$ cat src/rtl/voice_allocator.sv
// voice_allocator: polyphonic voice allocator for decoded MIDI note messages.
// Ports: clock_50_000_000/reset_l (sync, active-low); message + message_ready (1-cycle qualifier);
// voice_gate/voice_note/voice_velocity/voice_trigger per voice; busy (LOOKUP/COMMIT); overrun (sticky).

package MIDI;
  localparam logic [3:0] NOTE_OFF = 4'h8;
  localparam logic [3:0] NOTE_ON  = 4'h9;

  typedef struct packed {
    logic [3:0] message_type;  // status high nibble
    logic [3:0] channel;       // ignored: allocator is omni
    logic [6:0] data_byte1;    // note number
    logic [6:0] data_byte2;    // velocity
  } message_t;
endpackage

module voice_allocator #(
  parameter int NUM_VOICES = 8,
  parameter int AGE_W      = 8
) (
  input  logic                             clock_50_000_000,
  input  logic                             reset_l,
  input  MIDI::message_t                   message,
  input  logic                             message_ready,
  output logic [NUM_VOICES-1:0]            voice_gate,
  output logic [NUM_VOICES-1:0][6:0]       voice_note,
  output logic [NUM_VOICES-1:0][6:0]       voice_velocity,
  output logic [NUM_VOICES-1:0]            voice_trigger,
  output logic                             busy,
  output logic                             overrun
);

  localparam int IDX_W = $clog2(NUM_VOICES);
  localparam logic [AGE_W-1:0] AGE_MAX = '1;

  typedef enum logic [1:0] {IDLE, LOOKUP, COMMIT} state_t;

  state_t                         state, state_next;
  MIDI::message_t                 msg;
  logic [IDX_W-1:0]               target, target_next;
  logic [NUM_VOICES-1:0][AGE_W-1:0] age;

  logic                           is_on, is_off;
  logic                           hit_found, free_found;
  logic [IDX_W-1:0]               hit_idx, free_idx, old_idx;
  logic [AGE_W-1:0]               old_age;

  // Velocity-0 NOTE_ON is a release, as in running-status MIDI streams.
  assign is_on  = (msg.message_type == MIDI::NOTE_ON) && (msg.data_byte2 != 7'd0);
  assign is_off = (msg.message_type == MIDI::NOTE_OFF) ||
                  ((msg.message_type == MIDI::NOTE_ON) && (msg.data_byte2 == 7'd0));

  assign busy = (state != IDLE);

  always_comb begin
    state_next = state;
    case (state)
      IDLE:    if (message_ready) state_next = LOOKUP;
      LOOKUP:  state_next = COMMIT;
      COMMIT:  state_next = IDLE;
      default: state_next = IDLE;
    endcase
  end

  // Target search. Scanning high-to-low lets the lowest matching index win.
  // Retrigger takes precedence so a note can never hold two gated voices.
  always_comb begin
    hit_found  = 1'b0;
    hit_idx    = '0;
    free_found = 1'b0;
    free_idx   = '0;
    for (int i = NUM_VOICES - 1; i >= 0; i--) begin
      if (voice_gate[i] && (voice_note[i] == msg.data_byte1)) begin
        hit_found = 1'b1;
        hit_idx   = IDX_W'(i);
      end
      if (!voice_gate[i]) begin
        free_found = 1'b1;
        free_idx   = IDX_W'(i);
      end
    end
    // Steal only happens when every voice is gated, so all ages are live.
    // Strict '>' keeps ties on the lowest index.
    old_idx = '0;
    old_age = age[0];
    for (int i = 1; i < NUM_VOICES; i++) begin
      if (age[i] > old_age) begin
        old_age = age[i];
        old_idx = IDX_W'(i);
      end
    end
    if (hit_found)       target_next = hit_idx;
    else if (free_found) target_next = free_idx;
    else                 target_next = old_idx;
  end

  always_ff @(posedge clock_50_000_000) begin
    if (!reset_l) begin
      state          <= IDLE;
      msg            <= '0;
      target         <= '0;
      voice_gate     <= '0;
      voice_note     <= '0;
      voice_velocity <= '0;
      voice_trigger  <= '0;
      age            <= '0;
      overrun        <= 1'b0;
    end else begin
      state         <= state_next;
      voice_trigger <= '0;

      if (message_ready) begin
        if (state == IDLE) msg     <= message;
        else               overrun <= 1'b1;
      end

      if (state == LOOKUP) target <= target_next;

      if (state == COMMIT) begin
        if (is_on) begin
          for (int i = 0; i < NUM_VOICES; i++) begin
            if (IDX_W'(i) == target) begin
              voice_gate[i]     <= 1'b1;
              voice_note[i]     <= msg.data_byte1;
              voice_velocity[i] <= msg.data_byte2;
              age[i]            <= '0;
            end else if (voice_gate[i] && (age[i] != AGE_MAX)) begin
              age[i] <= age[i] + 1'b1;
            end
          end
          voice_trigger[target] <= 1'b1;
        end else if (is_off) begin
          // Note and velocity stay put so the envelope can release on them.
          for (int i = 0; i < NUM_VOICES; i++) begin
            if (voice_note[i] == msg.data_byte1) voice_gate[i] <= 1'b0;
          end
        end
      end
    end
  end

endmodule

$ cat config.mk
export PLATFORM = asap7
export DESIGN_NAME = voice_allocator
export DESIGN_NICKNAME = d
export VERILOG_FILES = /design/src/rtl/voice_allocator.sv
export SDC_FILE = /design/constraint.sdc
export NUM_CORES = 1
export LEC_CHECK = 0
export ABC_AREA = 1
export CAP_MARGIN = 15
export CORE_MARGIN = 1
export CORE_UTILIZATION = 30
export CORNER = WC
export DETAILED_ROUTE_END_ITERATION = 16
export DONT_BUFFER_PORTS = 1
export SETUP_SLACK_MARGIN = 30.0
export SLEW_MARGIN = 20
export SYNTH_ARGS = -nofsm -noshare
export SYNTH_HDL_FRONTEND = slang
export SYNTH_SLANG_ARGS = --single-unit
$ cat constraint.sdc
# times in ps, capacitances in fF
create_clock -name clock_50_000_000 -period 2010 [get_ports clock_50_000_000]
set_input_delay 0 -clock clock_50_000_000 [delete_from_list [all_inputs] [get_ports clock_50_000_000]]
set_output_delay 0 -clock clock_50_000_000 [all_outputs]
set_load 3 [all_outputs]
==> flow_results.org, run 1 <==
** Critical path
- Maximum net fanout on the critical path :: 16
- For this run, the slowest stage of the critical path takes 83 ps.
- Data required time of the worst path :: about 2100 ps
- STA classifies the critical path startpoint as a flop.
- Kind of end point of the critical path :: flop
- Cell mode on critical path :: NAND2x1
- Slowest-stage cell, CP :: DFFHQNx1
- Critical Path AT :: between 1500 and 2000 ps
- Across all register-to-register paths, the minimum setup slack is 111 ps.
- The critical path in this run is classified as flop to flop.
- Worst r2r dst :: target[2]
- Reg2reg start :: age[14]
- Worst R2R Path Depth :: 55

** Logic synthesis
- Number of flip-flops and latches in the synthesized netlist :: between 200 and 250
- Mean instance size in the synthesized netlist :: about 0.12 um^2
- For this run, the number of Yosys warnings is 1.
- Leading post-synthesis cells by cell area :: DFFHQNx1 (28%), AOI21x1 (8.5%), OAI21x1 (7.9%)
- Count of different cell masters after synthesis :: 36
- Synthesized instance count :: about 2,000
- Of the synthesized area, sequential elements account for 0.2793.
- Of the post-synthesis cell area, the dominant cell type holds 0.2793.
- The mapped netlist covers between 200 and 250 um^2.
- The synthesized design spends more area on one cell type than any other, namely DFFHQNx1.
- In the synthesized netlist the async set-or-reset flop fraction comes to 0.
- Post-synth net total :: 1,983
- Most used flip-flop cell after synthesis :: DFFHQNx1

** Cells and area
- For this run, the post-layout net count is roughly 2,000.
- Non-filler cells in the finished layout :: 2,225
- Summing all flip-flop and latch instances after layout gives about 63 um^2.
- The repair_antennas step left the layout with diodes totalling 0.
- Final non-filler cell area :: approximately 240 um^2
- Area of the multi-input gates :: around 130 um^2
- Compared with the post-synthesis result, the final layout area differs by 6.221%.
- In the final layout, the share of cells above drive strength 1 is 0.2165.
- Most frequent standard cell in the layout excluding fill and tap cells :: INVx1
- Most used cells in the layout excluding fill and tap cells :: INVx1 (331), DFFHQNx1 (215), NAND2x1 (170)
- After filler insertion, the fill cell instance count of the layout stands at 3,432.

** Floorplanning
- Boundary pin count :: approximately 160
- From left edge to right edge, the die measures 29.42 um.
- For this configuration, the core starts out at a cell density of 0.3020.
- From bottom edge to top edge, the die measures just under 30 um.
- The floorplan has 101 rows.
- Core area :: 746.6 um^2
- The floorplan step defined a die boundary enclosing 865.2 um^2.

** Detailed routing
- Detailed routing placed a total of 2847 um of wire on M3.
- Sum of routed wire length over all layers :: ~5600 um
- First-pass iteration count of the detailed router :: 4
- Vias/cell :: 7.477
- DRC Markers :: 0
- For this block, wires on M2 add up to ~2000 um.
- The routed layout has between 15,000 and 20,000 vias.
- After the first detailed-routing iteration, the DRC count stood at about 280.
- Per-cell routed wire length :: 2.523 um
- Routed length on M4 :: 584 um
- Count of antenna-violating nets left after detailed routing :: 0

** Global routing
- The first global-routing pass estimated roughly 8400 um of wire.
- Global router's overall resource usage :: 0.07583
- Entering global routing, the biggest net connects 50 pins.
- Aggregate global routing overflow :: 0
- The via count of the first global-routing pass came to ~15,000.

** Placed design
- Count of buffers inserted at the top-level ports :: 0
- Gpl congestion :: 0.5755
- Summing all placed instances gives a cell area of between 200 and 250 um^2.
- In this run, placement finished with an instance count of ~2,100.
- Half-perimeter wire length after placement :: about 4300 um
- DP Worst Slack :: -27.26 ps

** STA
- The worst path in the final design needs a cycle of 1899 ps, including I/O delays and setup.
- Relative slew slack :: 0.2627
- In the post-route analysis, the smallest setup slack over all paths is between 100 and 150 ps.
- Worst clock skew :: 12.74 ps
- The hold violation total from the final report came to 0.
- Share of the cycle needed by the critical path after routing :: 0.9448
- The number of max-slew violations in the final report was 0.
- Setup tns final :: 0 ps
- Based on the critical path, the design can be clocked at up to 526.6 MHz.
- Setup violations remaining at the end of the flow were counted as 0.
- Slew @ Worst Pin :: around 240 ps
- Setup repair after global routing missed its margin :: no

** Flow run
- Max-cap violations in this run came to 0.

** Min path
- In this run the worst hold path is classified as input port to flop.
- Worst Hold Endpoint :: msg[18]
- Along the worst hold path, the cell count comes to 5.
- The worst hold path begins at message[18].

** Power and ir drop
- Maximum ir drop on the vdd rail :: roughly 0.00053 V
- The design draws between 200 and 250 uW.
- In this run the static leakage power is 3340 nW.
- PD cells :: between 800 and 900 nW/um^2

** Clock network
- Clock transition at path regs :: between 20 and 25 ps
- Skew-Pair Late Insertion Delay :: around 120 ps
- Clock tree from TritonCTS :: built
- CTS built an H-tree with a depth of 1.
- The clock net in this run drives a total of 216 sinks.
- TritonCTS created 14 clock buffers.
- Clock Tree Root :: BUFx8
- No sink is reached through more buffers than the 3 on the longest clock path.

** Outcome
- The flow ran to the end, and the final reports show no timing, DRC or antenna violations.
[per-layer routing]
| metal | track usage | up-vias | part of all wire |
|---|---|---|---|
| M7 | 0 | - | 0.00018 |
| M6 | 0 | 2 | 0 |
| M5 | 0.01584 | 2 | 0.034 |
| M4 | 0.02510 | 140 | 0.10 |
| M3 | 0.1636 | 962 | 0.51 |
| M2 | 0.1623 | 9164 | 0.35 |
| M1 | - | 6366 | - |
[cells by family after synthesis]
group | after synthesis | share of synthesized area
and+or+nand+nor | 561 | 0.2457
xor gates and xnor gates | 73 | 0.05192
DFF | 216 | 0.2793
AOI/OAI and AO/OA | 578 | 0.2900
buffers and inverters | 530 | 0.1331
[layout make-up]
cell class / instances / area share
Timing Repair Buffer: 181 / 0.06301
Inverter: 338 / 0.06234
Sequential cell: 216 / 0.2630
Clock buffer: 18 / 0.02027
Multi-Input combinational cell: 1215 / 0.5571
Clock inverter: 4 / 0.003409
Tap cell: 253 / 0.03080
[worst max path at each step]
stage	slack, ps	end	from
floorplan	115	target[0]	age[14]
global placement	17	target[2]	age[9]
detailed placement	-27	target[2]	age[14]
CTS	31	target[2]	age[14]
global route	27	target[2]	age[14]
finish	111	target[2]	age[14]
[critical path, delay by kind of cell, from the launching register on]
kind	cells	cell delay [ps]
buffers and inverters	9	384
AND/OR/NAND/NOR	31	888
flip-flops	1	83
AO/OA/AOI/OAI	14	452
XOR/XNOR	1	46
[cells in the mapped netlist, types with 4 or more instances]
cell type,instances
NOR3x1,12
AND5x1,4
NOR2x2,8
OR3x1,12
AND3x1,90
AND2x2,36
OR2x2,4
BUFx3,13
AO22x1,42
NAND3x1,56
BUFx2,171
AO21x1,64
INVx2,5
OA211x2,16
OR5x1,5
INVx1,332
XOR2x2,48
NAND2x2,8
AO32x1,75
NAND2x1,175
AND4x1,4
DFFHQNx1,216
BUFx6f,4
OA21x2,61
AOI21x1,164
XNOR2x2,25
OAI21x1,153
NOR2x1,143
[through the flow]
| stage | utilization | hold WS (ps) |
|---|---|---|
| final | 0.3208 | 14.32 |
| after global routing | 0.3208 | 10.87 |
| after CTS | 0.3154 | 7.670 |
| after detailed placement | 0.2965 | 17.49 |
| after global placement | 0.2958 | 17.48 |
| after floorplan | - | 17.14 |
[sequential cells by signal, indices dropped and copies added (netlist names)]
register	count
age	64
msg	18
overrun	1
state	2
target	3
voice_gate	8
voice_note	56
voice_trigger	8
voice_velocity	56
[report_power, final]
part / internal (mW) / switching [mW] / total, mW
combinational: 0.00945 / 0.0101 / 0.0222
sequential: 0.101 / 0.00157 / 0.104
clock: 0.0405 / 0.0368 / 0.0774
total: 0.151 / 0.0484 / 0.203
[timing repair]
item                                   4_1_cts  5_1_grt
setup buffers                               11       22
hold buffers                                94        5
pin swaps                                    5       15
gates cloned                                 1        2
setup endpoints to repair                    3        3
gates resized for setup                      7       23
endpoints found under the hold margin      118       23
(Power assumes the default switching activity.)
==> run 2, diff against run 1 <==
==> constraint.sdc (replaced) <==
# times in ps, capacitances in fF
create_clock -name clock_50_000_000 -period 1644 [get_ports clock_50_000_000]
set_input_delay 0 -clock clock_50_000_000 [delete_from_list [all_inputs] [get_ports clock_50_000_000]]
set_output_delay 0 -clock clock_50_000_000 [all_outputs]
set_load 3 [all_outputs]
==> flow_results.org, run 2 (synthesis gave the netlist of run 1 again) <==
** Cells and area
- Most used cells in the layout excluding fill and tap cells :: BUFx2 (335), INVx1 (323), DFFHQNx1 (216)
- The flip-flop count of the largest register, all copies and words added came to 64 (unchanged).
- The fill cell instance count of the final layout is 3,423 (-0.26%).
- The fraction of layout instances using a drive strength above 1 came to 0.3301 (+0.1135).
- Most frequent standard cell in the layout excluding fill and tap cells :: BUFx2
- The sequential standard cell area was 62.99 um^2 (about the same).
- Nets@finish :: 2,255 (+13%)
- Area of the multi-input gates :: 136.5 um^2 (+2.3%)
- Top register by number of flip-flops :: age
- The antenna diode count came to 0 (unchanged).
- The largest registers in the layout are age (64), voice_note (56), voice_velocity (56).
- From synthesis to final layout, the design area changed by 17.67%.

** Floorplanning
- Site Rows :: 101 (unchanged)
- The die outline area was 865.2 um^2 (unchanged).
- Boundary pin count :: 155 (unchanged)
- Core area :: 746.6 um^2 (unchanged)
- The y dimension of the die was 29.42 um (unchanged).
- Starting utilization of the core area :: 0.3020 (unchanged)
- The die outline width is 29.42 um (unchanged).

** Power and ir drop
- The overall power consumption is 254.4 uW (+25%).
- The share of total power in the clock network came to 0.391 (+0.010).
- The proportion of power drawn by combinational gates was 0.112 (+0.003).
- The fraction of power consumed by sequential logic was 0.497 (-0.013).
- PD cells :: 959.0 nW/um^2 (+13%)
- The total internal power was 186.8 uW (+23%).
- Switching component of the power :: 63.63 uW (+31%)
- The worst voltage drop across the vdd grid was 0.0006993 V (+32%).
- Total leakage power :: 4033 nW (+21%)
- The switching power share of the total is 0.2501 (+0.01179).

** STA
- The worst hold slack is 7.828 ps (-6.488 ps).
- Post-layout worst setup margin :: -123.7 ps (-234.7 ps)
- Worst clock skew :: 11.98 ps (-0.7617 ps)
- Setup repair after global routing missed its margin :: yes
- Final number of setup-violating endpoints :: 3 (+3)
- The clock period minus worst slack came to 1768 ps (-131.3 ps).
- Setup tns final :: -367.2 ps (-367.2 ps)
- Slew @ Worst Pin :: 249.9 ps (+13.93 ps)
- The number of max-slew violations in the final report came to 0 (unchanged).
- The relative max-transition margin was 0.2192 (-0.04353).
- Fmax :: 565.7 MHz (+7.4%)
- Share of the cycle needed by the critical path after routing :: 1.075 (+0.1305)
- The hold violation total from the final report came to 0 (unchanged).

** Critical path
- Maximum net fanout on the critical path :: 8 (-8)
- Critical path startpoint category :: flop
- The delay of the slowest cell on the worst path came to 95 ps (+12 ps).
- Critical path start-end classification :: flop to flop
- In this design, the largest share of critical-path delay is due to simple AND/OR/NAND/NOR gates.
- Data required time of the worst path :: 1738 ps (-361 ps)
- Kind of end point of the critical path :: flop
- Cell mode on critical path :: AOI21x1
- The critical path buffer and inverter count came to 10 (+1).
- The slowest stage of the critical path belongs to the cell DFFHQNx1.
- The arrival time reported for the critical path endpoint came to 1862 ps (-126 ps).

** Detailed routing
- The iteration count of the initial detailed-routing pass came to 4 (unchanged).
- The remaining routing DRC violations was 0 (unchanged).
- Per-cell routed wire length :: 2.363 um (-6.3%)
- The remaining antenna violation count came to 0 (unchanged).
- The total number of vias is 17,610 (+5.8%).
- Drt first-iter violations :: 260 (-8.5%)
- Vias/cell :: 7.065 (-5.5%)
- Sum of routed wire length over all layers :: 5889 um (+4.9%)

** Clock network
- Clock Tree Root :: BUFx8
- TritonCTS built the clock tree.
- H-tree depth :: 1 (unchanged)
- The clock buffer count from CTS came to 15 (+1).
- The clock sink count is 216 (unchanged).
- Clock transition at path regs :: 25 ps (about the same)
- The buffer levels on the longest clock path was 3 (unchanged).
- The clock latency on the worst-skew pair came to 122 ps (+3 ps).

** Outcome
- Violations in the final reports :: setup timing
- The run finished, with violations left.

** Global routing
- The total grt overflow was 0 (unchanged).
- The routing usage on M4 was 0.02724 (+0.002136).
- The via count of the first global-routing pass came to 16,230 (+8.5%).
- M2 Usage GRT :: 0.1646 (+0.002257)
- The maximum number of pins on one net before global-route repair was 39 (-22%).
- Global router's overall resource usage :: 0.08089 (+0.005051)
- Most congested layer reported by global routing :: M3
- The first-pass GRT wire length came to 8941 um (+7.0%).
- M3 track demand over resource in global routing :: 0.1821 (+0.01850)

** Min path
- Type of the most critical hold path :: input port to flop

** Placed design
- Gpl congestion :: 0.5867 (+1.9%)
- The HPWL reported at the end of detailed placement was 4520 um (+4.0%).
- The quantity of I/O buffers inserted on ports is 0 (unchanged).

** Flow run
- The total of max-cap violations came to 0 (unchanged).
## run 2: changes by cell type in the layout (fill, tap and decap cells not counted), sizes merged
cell / previous run / this run
INV: 340 / 342
CKINVDC: 2 / 3
BUF: 199 / 465
NOR2: 153 / 152
NAND2: 184 / 183
## run 2: final cells by class
class / instances / area share
clock buffer: 19 / 0.01824
clock inverter: 7 / 0.005440
inverter: 338 / 0.05682
multi-input combinational: 1213 / 0.5144
sequential: 216 / 0.2374
tap: 253 / 0.02781
timing repair buffer: 446 / 0.1399
## run 2: final timing paths
| path | endpoint | slack [ps] | cells after the start | start |
|---|---|---|---|---|
| setup / recovery | target[2] | -124 | 56 | age[15] |
| hold / removal | msg[18] | 8 | 5 | message[18] |
| setup reg to reg | target[2] | -124 | 56 | age[15] |
| hold reg to reg | voice_gate[1] | 105 | 2 | msg[21] |
## run 2: metrics by stage
stage / instance area [um^2] / setup WS, ps / std cells / util
2_1_floorplan: 225.8 / -246.3 / 1958 / -
3_3_place_gp: 239.5 / -134.8 / 2281 / 0.3208
3_5_place_dp: 240.1 / -158.8 / 2285 / 0.3216
4_1_cts: 262.9 / -131.6 / 2476 / 0.3521
5_1_grt: 265.3 / -202.8 / 2492 / 0.3554
6_report: 265.3 / -123.7 / 2492 / 0.3554
## run 2: repair_timing
action	CTS	global route
setup buffers	32	14
pin swaps	59	44
endpoints found under the setup margin	3	3
cloned	4	0
hold buffers	129	0
hold endpoints to repair	134	0
gates resized for setup	72	20
## run 2: worst register-to-register path: cells and delay by family, from the launching register on
kind,cells,stage delay [ps]
AOI/OAI and AO/OA,15,421
xor gates and xnor gates,2,114
buffers and inverters,10,348
DFF,1,95
and+or+nand+nor,29,766
## run 2: power groups by stage
| stage | clock network, mW | registers (mW) | logic (mW) |
|---|---|---|---|
| after floorplan | 0 | 0.129 | 0.0205 |
| after global placement | 0 | 0.131 | 0.0221 |
| after detailed placement | 0 | 0.131 | 0.0224 |
| after CTS | 0.100 | 0.127 | 0.0279 |
| after global routing | 0.104 | 0.126 | 0.0293 |
| final | 0.0995 | 0.127 | 0.0284 |
## run 2: layer usage
metal,vias up,wire length [um]
M1,6880,-
M2,9629,1996
M3,944,3058
M4,154,636
M5,0,197
M6,0,0
M7,-,0
==> run 3, diff against run 2 <==
--- a/config.mk
+++ b/config.mk
@@ -12,6 +12,7 @@
 export CORNER = WC
 export DETAILED_ROUTE_END_ITERATION = 16
 export DONT_BUFFER_PORTS = 1
+export PLACE_DENSITY = 0.54
 export SETUP_SLACK_MARGIN = 30.0
 export SLEW_MARGIN = 20
 export SYNTH_ARGS = -nofsm -noshare
==> flow_results.org, run 3 (synthesis gave the netlist of run 1 again) <==
** Outcome
- Violations in the final reports :: setup timing
- The run finished, with violations left.

** Detailed routing
- DRC Markers :: 0 (unchanged)
- Per-cell routed wire length :: 2.404 um (+1.7%)
- Sum of routed wire length over all layers :: 5950 um (+1.0%)
- First-pass iteration count of the detailed router :: 4 (unchanged)
- Vias/cell :: 7.043 (-0.31%)
- The remaining antenna violation count came to 0 (unchanged).
- The number of DRC markers in iteration 0 came to 437 (+68%).
- The total number of vias is 17,430 (-0.99%).

** Critical path
- In this run the critical register-to-register path is launched from age[12].
- STA classifies the critical path endpoint as a flop.
- The setup path with the least slack is of type flop to flop.
- Critical Path AT :: 1890 ps (+28 ps)
- Slowest-stage cell, CP :: DFFHQNx1
- Critical path startpoint category :: flop
- The endpoint identified for the worst register-to-register timing path is target[1].
- The maximum fanout along the worst path is 9 (+1).
- Slowest cell delay on critical path :: 95 ps (about the same)
- Worst R2R Path Depth :: 54 (-3.6%)
- Reg2Reg Setup Slack :: -149 ps (-26 ps)
- Cell mode on critical path :: NAND2x1
- The endpoint required time on the critical path was 1741 ps (+3 ps).

** Min path
- Instance count along the most critical hold path :: 4 (-1)
- Type of the most critical hold path :: input port to flop
- For hold timing, the worst endpoint is age[40].
- The startpoint identified for the worst hold timing path is reset_l.

** STA
- The setup violation total in the final timing report is 3 (unchanged).
- The least setup slack across all paths after layout is -149.4 ps (-25.73 ps).
- Setup repair after global routing missed its margin :: yes
- The highest clock rate came to 557.6 MHz (-1.4%).
- The number of max-slew violations in the final report was 0 (unchanged).
- Slew @ Worst Pin :: 243.0 ps (-6.820 ps)
- The clock period minus worst slack came to 1793 ps (+25.73 ps).
- The relative max-transition margin is 0.2405 (+0.02131).
- Setup tns final :: -444.1 ps (-76.95 ps)
- The hold violation total from the final report was 0 (unchanged).
- Worst clock skew :: 12.89 ps (+0.9111 ps)
- Share of the cycle needed by the critical path after routing :: 1.091 (+0.01565)
- The worst hold slack is 4.997 ps (-2.831 ps).

** Global routing
- Largest net degree at the start of global routing :: 59 (+51%)
- Via count of the first global-routing pass :: 15,900 (-2.0%)
- Global router's overall resource usage :: 0.08106 (+0.0001742)
- Wire length of the first global-routing pass :: 8907 um (-0.38%)
- The total grt overflow is 0 (unchanged).

** Placed design
- Half-perimeter wire length after placement :: 4546 um (+0.58%)
- Cells after DPL :: 2,280 (-0.22%)
- The post-placement setup slack is -171.4 ps (-12.57 ps).
- Count of buffers inserted at the top-level ports :: 0 (unchanged)
- The final RePlAce weighted congestion is 0.5764 (-1.8%).
- Cell Area, Placed :: 239.3 um^2 (-0.35%)

** Power and ir drop
- PD cells :: 999.8 nW/um^2 (+4.3%)
- Total power draw :: 261.6 uW (+2.8%)
- Maximum ir drop on the vdd rail :: 0.0007469 V (+6.8%)
- Total leakage power :: 3935 nW (-2.4%)

** Flow run
- The total of max-cap violations was 0 (unchanged).

** Cells and area
- The antenna diode count was 0 (unchanged).
- Most used cells in the layout excluding fill and tap cells :: BUFx2 (344), INVx1 (326), DFFHQNx1 (216)
- Ranked by flip-flop count, first place goes to age.
- Area growth syn-to-layout :: 16.07%
- Leaving out fill and tap cells, the most frequent cell in the layout is BUFx2.
- Number of fill cells in the layout :: 3,594 (+5.0%)
- Biggest registers after layout :: age (64), voice_note (56), voice_velocity (56)
- The fraction of layout instances using a drive strength above 1 came to 0.3155 (-0.01458).
- The flip-flop count of the largest register, all copies and words added was 64 (unchanged).
- Final design utilization :: 0.3505 (-0.004824)
- The total non-filler cell area in the finished layout is 261.7 um^2 (-1.4%).
- Non-filler cells in the finished layout :: 2,475 (-0.68%)
- The number of nets in the finished design was 2,238 (-0.75%).

** Floorplanning
- DIE HEIGHT :: 29.42 um (unchanged)
- Die area :: 865.2 um^2 (unchanged)
- Die boundary width :: 29.42 um (unchanged)
- Boundary pin count :: 155 (unchanged)
- Starting utilization of the core area :: 0.3020 (unchanged)
- The row count came to 101 (unchanged).
- Core area :: 746.6 um^2 (unchanged)

** Clock network
- TritonCTS built the clock tree.
- CTS placed an instance of BUFx8 at the clock tree root.
- Skew-Pair Late Insertion Delay :: 123 ps (about the same)
- Clock transition at path regs :: 27 ps (+2 ps)
- The clock buffer count from CTS was 15 (unchanged).
- The clock sink count is 216 (unchanged).
- The level count of the clock H-tree was 1 (unchanged).
- The buffer levels on the longest clock path came to 3 (unchanged).
run 3: timing repair:
action / CTS / global route
pin swaps: 31 / 25
resized for setup: 49 / 15
hold endpoints to repair: 150 / 5
setup buffers: 16 / 10
hold buffers: 132 / 2
setup endpoints to repair: 3 / 3
cloned: 7 / 0
run 3: worst max-delay path, delay by kind of cell (launching register included):
| family | cells | cell delay, ps |
|---|---|---|
| AO/OA/AOI/OAI | 15 | 397 |
| XOR/XNOR | 2 | 105 |
| AND/OR/NAND/NOR | 28 | 848 |
| buffers and inverters | 9 | 309 |
| flip-flops | 1 | 95 |
run 3: power breakdown:
| part | switching (mW) | internal (mW) |
|---|---|---|
| clock | 0.0490 | 0.0578 |
| sequential | 0.00198 | 0.124 |
| combinational | 0.0127 | 0.0122 |
run 3: final cells by class:
| class | count | area [um^2] | share of cell area |
|---|---|---|---|
| multi-input cells | 1216 | 135.2 | 0.5165 |
| flip-flops and latches | 216 | 62.99 | 0.2407 |
| repair buffers | 426 | 34.54 | 0.1320 |
| inverters | 338 | 15.00 | 0.05733 |
| well taps | 253 | 7.377 | 0.02819 |
| clock buffers | 20 | 5.555 | 0.02123 |
| clock inverters | 6 | 1.064 | 0.004067 |
run 3: how the worst max path moves through the flow:
stage / startpoint / to / depth (start not counted)
after global placement: age[3] / target[2] / 52
after floorplan: age[5] / target[0] / 53
after global routing: age[7] / target[0] / 54
after detailed placement: age[11] / target[0] / 52
final: age[12] / target[1] / 54
after CTS: age[13] / target[1] / 54
run 3: metal layers:
metal  global-route usage  part of all wire  wire (um)
M5                0.01510             0.030        176
M4                0.02466             0.091        544
M2                 0.1737              0.37       2174
M6                      0           0.00050          3
M7                      0                 0          0
M3                 0.1778              0.51       3051
